--- config.mk ---
export PLATFORM = asap7
export DESIGN_NAME = rx_frame_sequencer
export DESIGN_NICKNAME = d
export VERILOG_FILES = /design/src/rtl/rx_frame_sequencer.sv
export SDC_FILE = /design/constraint.sdc
export NUM_CORES = 1
export LEC_CHECK = 0
export BUFFER_PORTS_ARGS = -buffer_cell BUFx2_ASAP7_75t_R
export CAP_MARGIN = 15
export CORE_UTILIZATION = 39
export CORNER = BC
export DETAILED_ROUTE_END_ITERATION = 6
export PLACE_DENSITY = 0.62
export SYNTH_ARGS = -nofsm -noshare
export SYNTH_HDL_FRONTEND = slang
export SYNTH_SLANG_ARGS = --single-unit
--- constraint.sdc ---
# times in ps, capacitances in fF
create_clock -name Clk -period 370 [get_ports Clk]
set_input_delay 74 -clock Clk [delete_from_list [all_inputs] [get_ports Clk]]
set_output_delay 74 -clock Clk [all_outputs]
set_load 1 [all_outputs]
--- src/rtl/rx_frame_sequencer.sv ---
// Frame-level sequencer for the 802.11a serial receive chain: preamble-run
// detection, SIGNAL-field steering and checking, DATA geometry calculation
// and gating of DATA coded bits toward the deinterleaver/decoder path.
//
// state | meaning
// ------+---------------------------------------------------------------
// HUNT  | counting consecutive accepted '1' coded bits for frame sync
// SIG   | forwarding SIGNAL coded bits, collecting decoded SIGNAL bits
// CHECK | one cycle: validate the SIGNAL word, latch RATE/LENGTH
// CALC  | repeated subtraction of Ndbps to derive Num_Sym/Num_Pads/budget
// DATA  | forwarding DATA coded bits until the coded budget is used up
// DRAIN | waiting for the output stage to deliver the last DATA bit
module rx_frame_sequencer #(
   parameter int SYNC_LEN  = 12,
   parameter int SIG_CODED = 48,
   parameter int MAX_LEN   = 4095
) (
   input  logic        Clk,
   input  logic        Reset,
   input  logic        In_Valid,
   input  logic        x,
   output logic        In_Ready,
   input  logic        Dec_Valid,
   input  logic        Dec_Bit,
   input  logic        Data_Done,
   output logic        Sig_Start,
   output logic        Sig_En,
   output logic        Data_Start,
   output logic        Data_En,
   output logic [3:0]  Rate,
   output logic [11:0] Length,
   output logic [8:0]  Ncbps,
   output logic [7:0]  Ndbps,
   output logic [10:0] Num_Sym,
   output logic [7:0]  Num_Pads,
   output logic        Busy,
   output logic        Frame_Err,
   output logic        Frame_Done
);

   localparam int RUN_W = $clog2(SYNC_LEN + 1);
   localparam int CNT_W = $clog2(SIG_CODED + 1);

   typedef enum logic [2:0] {HUNT, SIG, CHECK, CALC, DATA, DRAIN} state_t;

   state_t       state_q, state_d;
   logic [RUN_W-1:0] run_q, run_d;
   logic [CNT_W-1:0] coded_q, coded_d;
   logic [4:0]   dec_q, dec_d;
   logic [23:0]  sig_word_q, sig_word_d;
   logic [3:0]   rate_q, rate_d;
   logic [11:0]  length_q, length_d;
   logic [8:0]   ncbps_q, ncbps_d;
   logic [7:0]   ndbps_q, ndbps_d;
   logic [10:0]  num_sym_q, num_sym_d;
   logic [7:0]   num_pads_q, num_pads_d;
   logic [15:0]  rem_q, rem_d;
   logic [19:0]  budget_q, budget_d;
   logic         sig_start_q, sig_start_d;
   logic         data_start_q, data_start_d;
   logic         frame_err_q, frame_err_d;
   logic         frame_done_q, frame_done_d;

   logic         ready_raw;
   logic         xfer;
   logic [3:0]   sig_rate;
   logic [11:0]  sig_length;
   logic         rate_ok;
   logic [8:0]   tab_ncbps;
   logic [7:0]   tab_ndbps;
   logic         sig_ok;

   // R1 is transmitted first and lands in sig_word bit 0, but is reported as Rate[3]
   assign sig_rate   = {sig_word_q[0], sig_word_q[1], sig_word_q[2], sig_word_q[3]};
   assign sig_length = sig_word_q[16:5];

   // rate table lookup for the collected SIGNAL word
   always_comb begin
      rate_ok   = 1'b1;
      tab_ncbps = 9'd0;
      tab_ndbps = 8'd0;
      case (sig_rate)
         4'b1101: begin tab_ncbps = 9'd48;  tab_ndbps = 8'd24;  end
         4'b1111: begin tab_ncbps = 9'd48;  tab_ndbps = 8'd36;  end
         4'b0101: begin tab_ncbps = 9'd96;  tab_ndbps = 8'd48;  end
         4'b0111: begin tab_ncbps = 9'd96;  tab_ndbps = 8'd72;  end
         4'b1001: begin tab_ncbps = 9'd192; tab_ndbps = 8'd96;  end
         4'b1011: begin tab_ncbps = 9'd192; tab_ndbps = 8'd144; end
         4'b0001: begin tab_ncbps = 9'd288; tab_ndbps = 8'd192; end
         4'b0011: begin tab_ncbps = 9'd288; tab_ndbps = 8'd216; end
         default: rate_ok = 1'b0;
      endcase
   end

   assign sig_ok = rate_ok && !sig_word_q[4] && !(^sig_word_q[17:0]) &&
                   (sig_word_q[23:18] == 6'd0) && (sig_length != 12'd0) &&
                   (int'(sig_length) <= MAX_LEN);

   // input handshake; held low while reset is asserted
   always_comb begin
      ready_raw = 1'b0;
      case (state_q)
         HUNT:    ready_raw = 1'b1;
         SIG:     ready_raw = (coded_q != CNT_W'(SIG_CODED));
         DATA:    ready_raw = 1'b1;
         default: ready_raw = 1'b0;
      endcase
   end

   assign In_Ready = ready_raw & Reset;
   assign xfer     = In_Valid & In_Ready;
   assign Sig_En   = xfer & (state_q == SIG);
   assign Data_En  = xfer & (state_q == DATA);

   // next-state and datapath updates
   always_comb begin
      state_d      = state_q;
      run_d        = run_q;
      coded_d      = coded_q;
      dec_d        = dec_q;
      sig_word_d   = sig_word_q;
      rate_d       = rate_q;
      length_d     = length_q;
      ncbps_d      = ncbps_q;
      ndbps_d      = ndbps_q;
      num_sym_d    = num_sym_q;
      num_pads_d   = num_pads_q;
      rem_d        = rem_q;
      budget_d     = budget_q;
      sig_start_d  = 1'b0;
      data_start_d = 1'b0;
      frame_err_d  = 1'b0;
      frame_done_d = 1'b0;
      case (state_q)
         HUNT: begin
            if (xfer) begin
               if (x) begin
                  if (run_q == RUN_W'(SYNC_LEN - 1)) begin
                     state_d     = SIG;
                     run_d       = '0;
                     coded_d     = '0;
                     dec_d       = 5'd0;
                     sig_start_d = 1'b1;
                  end else begin
                     run_d = run_q + 1'b1;
                  end
               end else begin
                  run_d = '0;
               end
            end
         end
         SIG: begin
            if (xfer) coded_d = coded_q + 1'b1;
            // the decoder cannot have output before it has been started
            if (Dec_Valid && !sig_start_q) begin
               sig_word_d = {Dec_Bit, sig_word_q[23:1]};
               dec_d      = dec_q + 5'd1;
               if (dec_q == 5'd23) state_d = CHECK;
            end
         end
         CHECK: begin
            rate_d   = sig_rate;
            length_d = sig_length;
            if (sig_ok) begin
               ncbps_d    = tab_ncbps;
               ndbps_d    = tab_ndbps;
               num_sym_d  = 11'd0;
               num_pads_d = 8'd0;
               rem_d      = 16'd22 + {1'b0, sig_length, 3'b000};
               budget_d   = 20'd0;
               state_d    = CALC;
            end else begin
               frame_err_d = 1'b1;
               run_d       = '0;
               state_d     = HUNT;
            end
         end
         CALC: begin
            num_sym_d = num_sym_q + 11'd1;
            budget_d  = budget_q + 20'(ncbps_q);
            if (rem_q > 16'(ndbps_q)) begin
               rem_d = rem_q - 16'(ndbps_q);
            end else begin
               // rem_q <= Ndbps here, so it fits in 8 bits
               num_pads_d   = ndbps_q - rem_q[7:0];
               data_start_d = 1'b1;
               state_d      = DATA;
            end
         end
         DATA: begin
            if (xfer) begin
               budget_d = budget_q - 20'd1;
               if (budget_q == 20'd1) state_d = DRAIN;
            end
         end
         DRAIN: begin
            if (Data_Done) begin
               frame_done_d = 1'b1;
               state_d      = HUNT;
            end
         end
         default: state_d = HUNT;
      endcase
   end

   // state and datapath registers
   always_ff @(posedge Clk or negedge Reset) begin
      if (!Reset) begin
         state_q      <= HUNT;
         run_q        <= '0;
         coded_q      <= '0;
         dec_q        <= 5'd0;
         sig_word_q   <= 24'd0;
         rate_q       <= 4'd0;
         length_q     <= 12'd0;
         ncbps_q      <= 9'd0;
         ndbps_q      <= 8'd0;
         num_sym_q    <= 11'd0;
         num_pads_q   <= 8'd0;
         rem_q        <= 16'd0;
         budget_q     <= 20'd0;
         sig_start_q  <= 1'b0;
         data_start_q <= 1'b0;
         frame_err_q  <= 1'b0;
         frame_done_q <= 1'b0;
      end else begin
         state_q      <= state_d;
         run_q        <= run_d;
         coded_q      <= coded_d;
         dec_q        <= dec_d;
         sig_word_q   <= sig_word_d;
         rate_q       <= rate_d;
         length_q     <= length_d;
         ncbps_q      <= ncbps_d;
         ndbps_q      <= ndbps_d;
         num_sym_q    <= num_sym_d;
         num_pads_q   <= num_pads_d;
         rem_q        <= rem_d;
         budget_q     <= budget_d;
         sig_start_q  <= sig_start_d;
         data_start_q <= data_start_d;
         frame_err_q  <= frame_err_d;
         frame_done_q <= frame_done_d;
      end
   end

   assign Sig_Start  = sig_start_q;
   assign Data_Start = data_start_q;
   assign Frame_Err  = frame_err_q;
   assign Frame_Done = frame_done_q;
   assign Rate       = rate_q;
   assign Length     = length_q;
   assign Ncbps      = ncbps_q;
   assign Ndbps      = ndbps_q;
   assign Num_Sym    = num_sym_q;
   assign Num_Pads   = num_pads_q;
   assign Busy       = (state_q != HUNT);

endmodule

==> out/results.tsv <==
metric	value	unit
outcome	completed	
overflow	0	
wl_m2	1030	um
cts_setup_buffers	0	
dpl.hpwl	1720	um
hold-worst-slack	24.1	ps
startpoint_type	register	
p_per_area	20600	nW/um2
finalCriticalPeriod	339	ps
clockBufferDepth	2	
synth.distinct_cells	49	
rsz0062_at_grt	no	
ctsResizeCount	0	
async_reset_ff_frac	1.00	
fp.dieArea	380	um2
drtPass1Iterations	3	
synth_cells	854	
synth_area	119	um2
timing.final.crit_share	0.915	
avgSynthCellArea	0.140	um2
drive_gt1_frac	0.293	
cts_hold_buf	0	
drv_slew	0	
vias	8345	
rows	64	
ctsRootBufferMaster	BUFx4	
tightest_slew	191	ps
grt_pass1_vias	7485	
drt_iter0_drc	191	
nFillCells	1579	
nNetsFinal	1028	
synth-main-ff-cell	DFFASRHQNx1	
fp.dieH	19.5	um
routed_wl	2460	um
cts_tree	done	
drc	0	
diodes	0	
clk_latency	64	ps
slew_headroom	0.402	
grt_use_total	0.0787	
cts.clk_slew.worst_paths	11	ps
leakage	76.3	nW
syn_to_final_growth	12.5	%
hold_path_class	primary input to register	
grt_start_max_net_pins	127	
grt_pass1_wl	3890	um
initial_utilization	0.396	
design.core.area	301	um2
dr_wl_m3	1210	um
max_freq	2950	MHz
worstPathMaxFanout	8	
die_width	19.5	um
routed_via_density	7.21	
cts.sinks	126	
post_drt_wl_per_cell	2.12	um
hold_violations	0	
max-vdd-ir-drop	6.20	mV
ioPinCount	67	
io_buffers	59	
setup_viol	0	
ant_nets	0	
cap_violations	0	
required	296	ps
cts_inserted_buffers	17	
arrival	265	ps
power	0.00276	W
gpl.final_weighted_congestion	0.565	
tns	0	ps
skew	5.47	ps
end_kind	primary output	
ys_seq_area_frac	0.401	
route.m4.wl	158	um
setup.worst_path.class	register to primary output	
placed_area	128	um2
stdcell_area	134	um2
synth-seq-cells	126	
ys_warn_count	1	
h-tree-depth	4	
## power breakdown
part / leakage [nW] / switching (W) / internal, W
Clock: 4.93 / 0.000236 / 0.000355
Combinational: 57.2 / 0.000691 / 0.000666
Sequential: 14.2 / 0.000172 / 0.000636
## cell type report
| cell class | count | area, um2 | share of cell area |
|---|---|---|---|
| Clock buffer | 22 | 4.48 | 0.0334 |
| Clock inverter | 10 | 0.875 | 0.00652 |
| Inverter | 106 | 4.65 | 0.0347 |
| Multi-Input combinational cell | 555 | 60.7 | 0.453 |
| Sequential cell | 126 | 47.8 | 0.356 |
| Tap cell | 128 | 3.73 | 0.0278 |
| Tie cell | 133 | 5.82 | 0.0434 |
| Timing Repair Buffer | 78 | 6.04 | 0.0450 |
## per-layer routing
layer / vias up / part of all wire / global-route usage
M7: - / 0 / 0
M6: 0 / 0 / 0
M5: 0 / 0.024 / 0.0168
M4: 61 / 0.064 / 0.0187
M3: 390 / 0.49 / 0.155
M2: 4795 / 0.42 / 0.194
M1: 3099 / - / -
## sequential cells by signal, indices dropped and copies added, names as in the netlist, 6 cells and up
name and flops:
Length 12, rem_q 15, sig_word_q 24, coded_q 6, Num_Pads 7, budget_q 20
Num_Sym 11, Ndbps 6
## kinds of logic (layout without fill, tap and decap cells)
kind of cell | count (synthesis) | count (layout) | synth area share
compound gates | 250 | 250 | 0.239
xor+xnor | 47 | 47 | 0.0643
fa+ha+maj | 14 | 14 | 0.0179
buf+inv | 171 | 216 | 0.0893
flops | 126 | 126 | 0.401
other cells | 2 | 133 | 0.000734
simple gates | 244 | 244 | 0.189
## cell usage in the layout, fill, tap and decap left out, types with 8 or more instances in the layout
cell type	instances
OA21x2	52
AND3x1	41
OR3x1	30
AO21x1	59
NOR2x1	14
TIEHIx1	126
XNOR2x1	8
AND2x2	47
MAJx2	10
XOR2x2	20
BUFx10	16
NAND2x1	56
INVx1	105
BUFx2	58
AOI21x1	34
AND4x1	19
DFFASRHQNx1	126
OA211x2	12
OR2x2	10
AO32x1	22
XNOR2x2	18
OAI21x1	31
BUFx3	19
## cells in the mapped netlist, types with 5 or more instances
cell type      n  share of area
AO22x1         6         0.0066
OR2x2         10         0.0073
OA21x2        52          0.045
XNOR2x1        8          0.012
BUFx3          6         0.0044
AOI21x1       34          0.033
AO31x2         5         0.0098
BUFx2         43          0.026
INVx1        105          0.039
AND3x1        41          0.030
NAND2x1       56          0.041
XNOR2x2       18          0.024
OR3x1         30          0.022
AO21x1        59          0.043
XOR2x2        20          0.027
OAI22x1        7         0.0086
MAJx2         10          0.011
BUFx6f        11          0.013
AND5x1         7         0.0068
OR5x1          6         0.0059
NOR2x1        14          0.010
AO32x1        22          0.022
OR4x1          6         0.0051
DFFASRHQNx1  126           0.40
OAI21x1       31          0.030
AOI22x1        5         0.0061
OA211x2       12          0.012
AND2x2        47          0.034
AND4x1        19          0.016
## worst max-delay path, stage by stage, from the launching register on
cell and delay, ps:
DFFASRHQNx1 53, INVx1 25, AND3x1 34, AND2x2 19
OAI21x1 22, INVx1 27, BUFx2 20
## through the flow
stage	instances	util	setup slack (ps)
finish	1158	0.445	31.3
global route	1158	0.445	19.9
CTS	1155	0.444	9.89
detailed placement	1123	0.426	54.8
global placement	1123	0.426	57.2
floorplan	985	-	90.9
## final timing paths
check	startpoint	to	slack, ps	depth (start not counted)
setup / recovery	state_q[0]	Sig_En	31	6
hold / removal	Dec_Bit	sig_word_q[23]	24	2
setup reg to reg	Ndbps[2]	rem_q[3]	50	10
hold reg to reg	rem_q[12]	rem_q[12]	39	1
max in group asynchronous	Reset	rem_q[2]	274	2
min in group asynchronous	Reset	Frame_Err	37	2
Note: power is estimated with default switching activity, not from simulation.
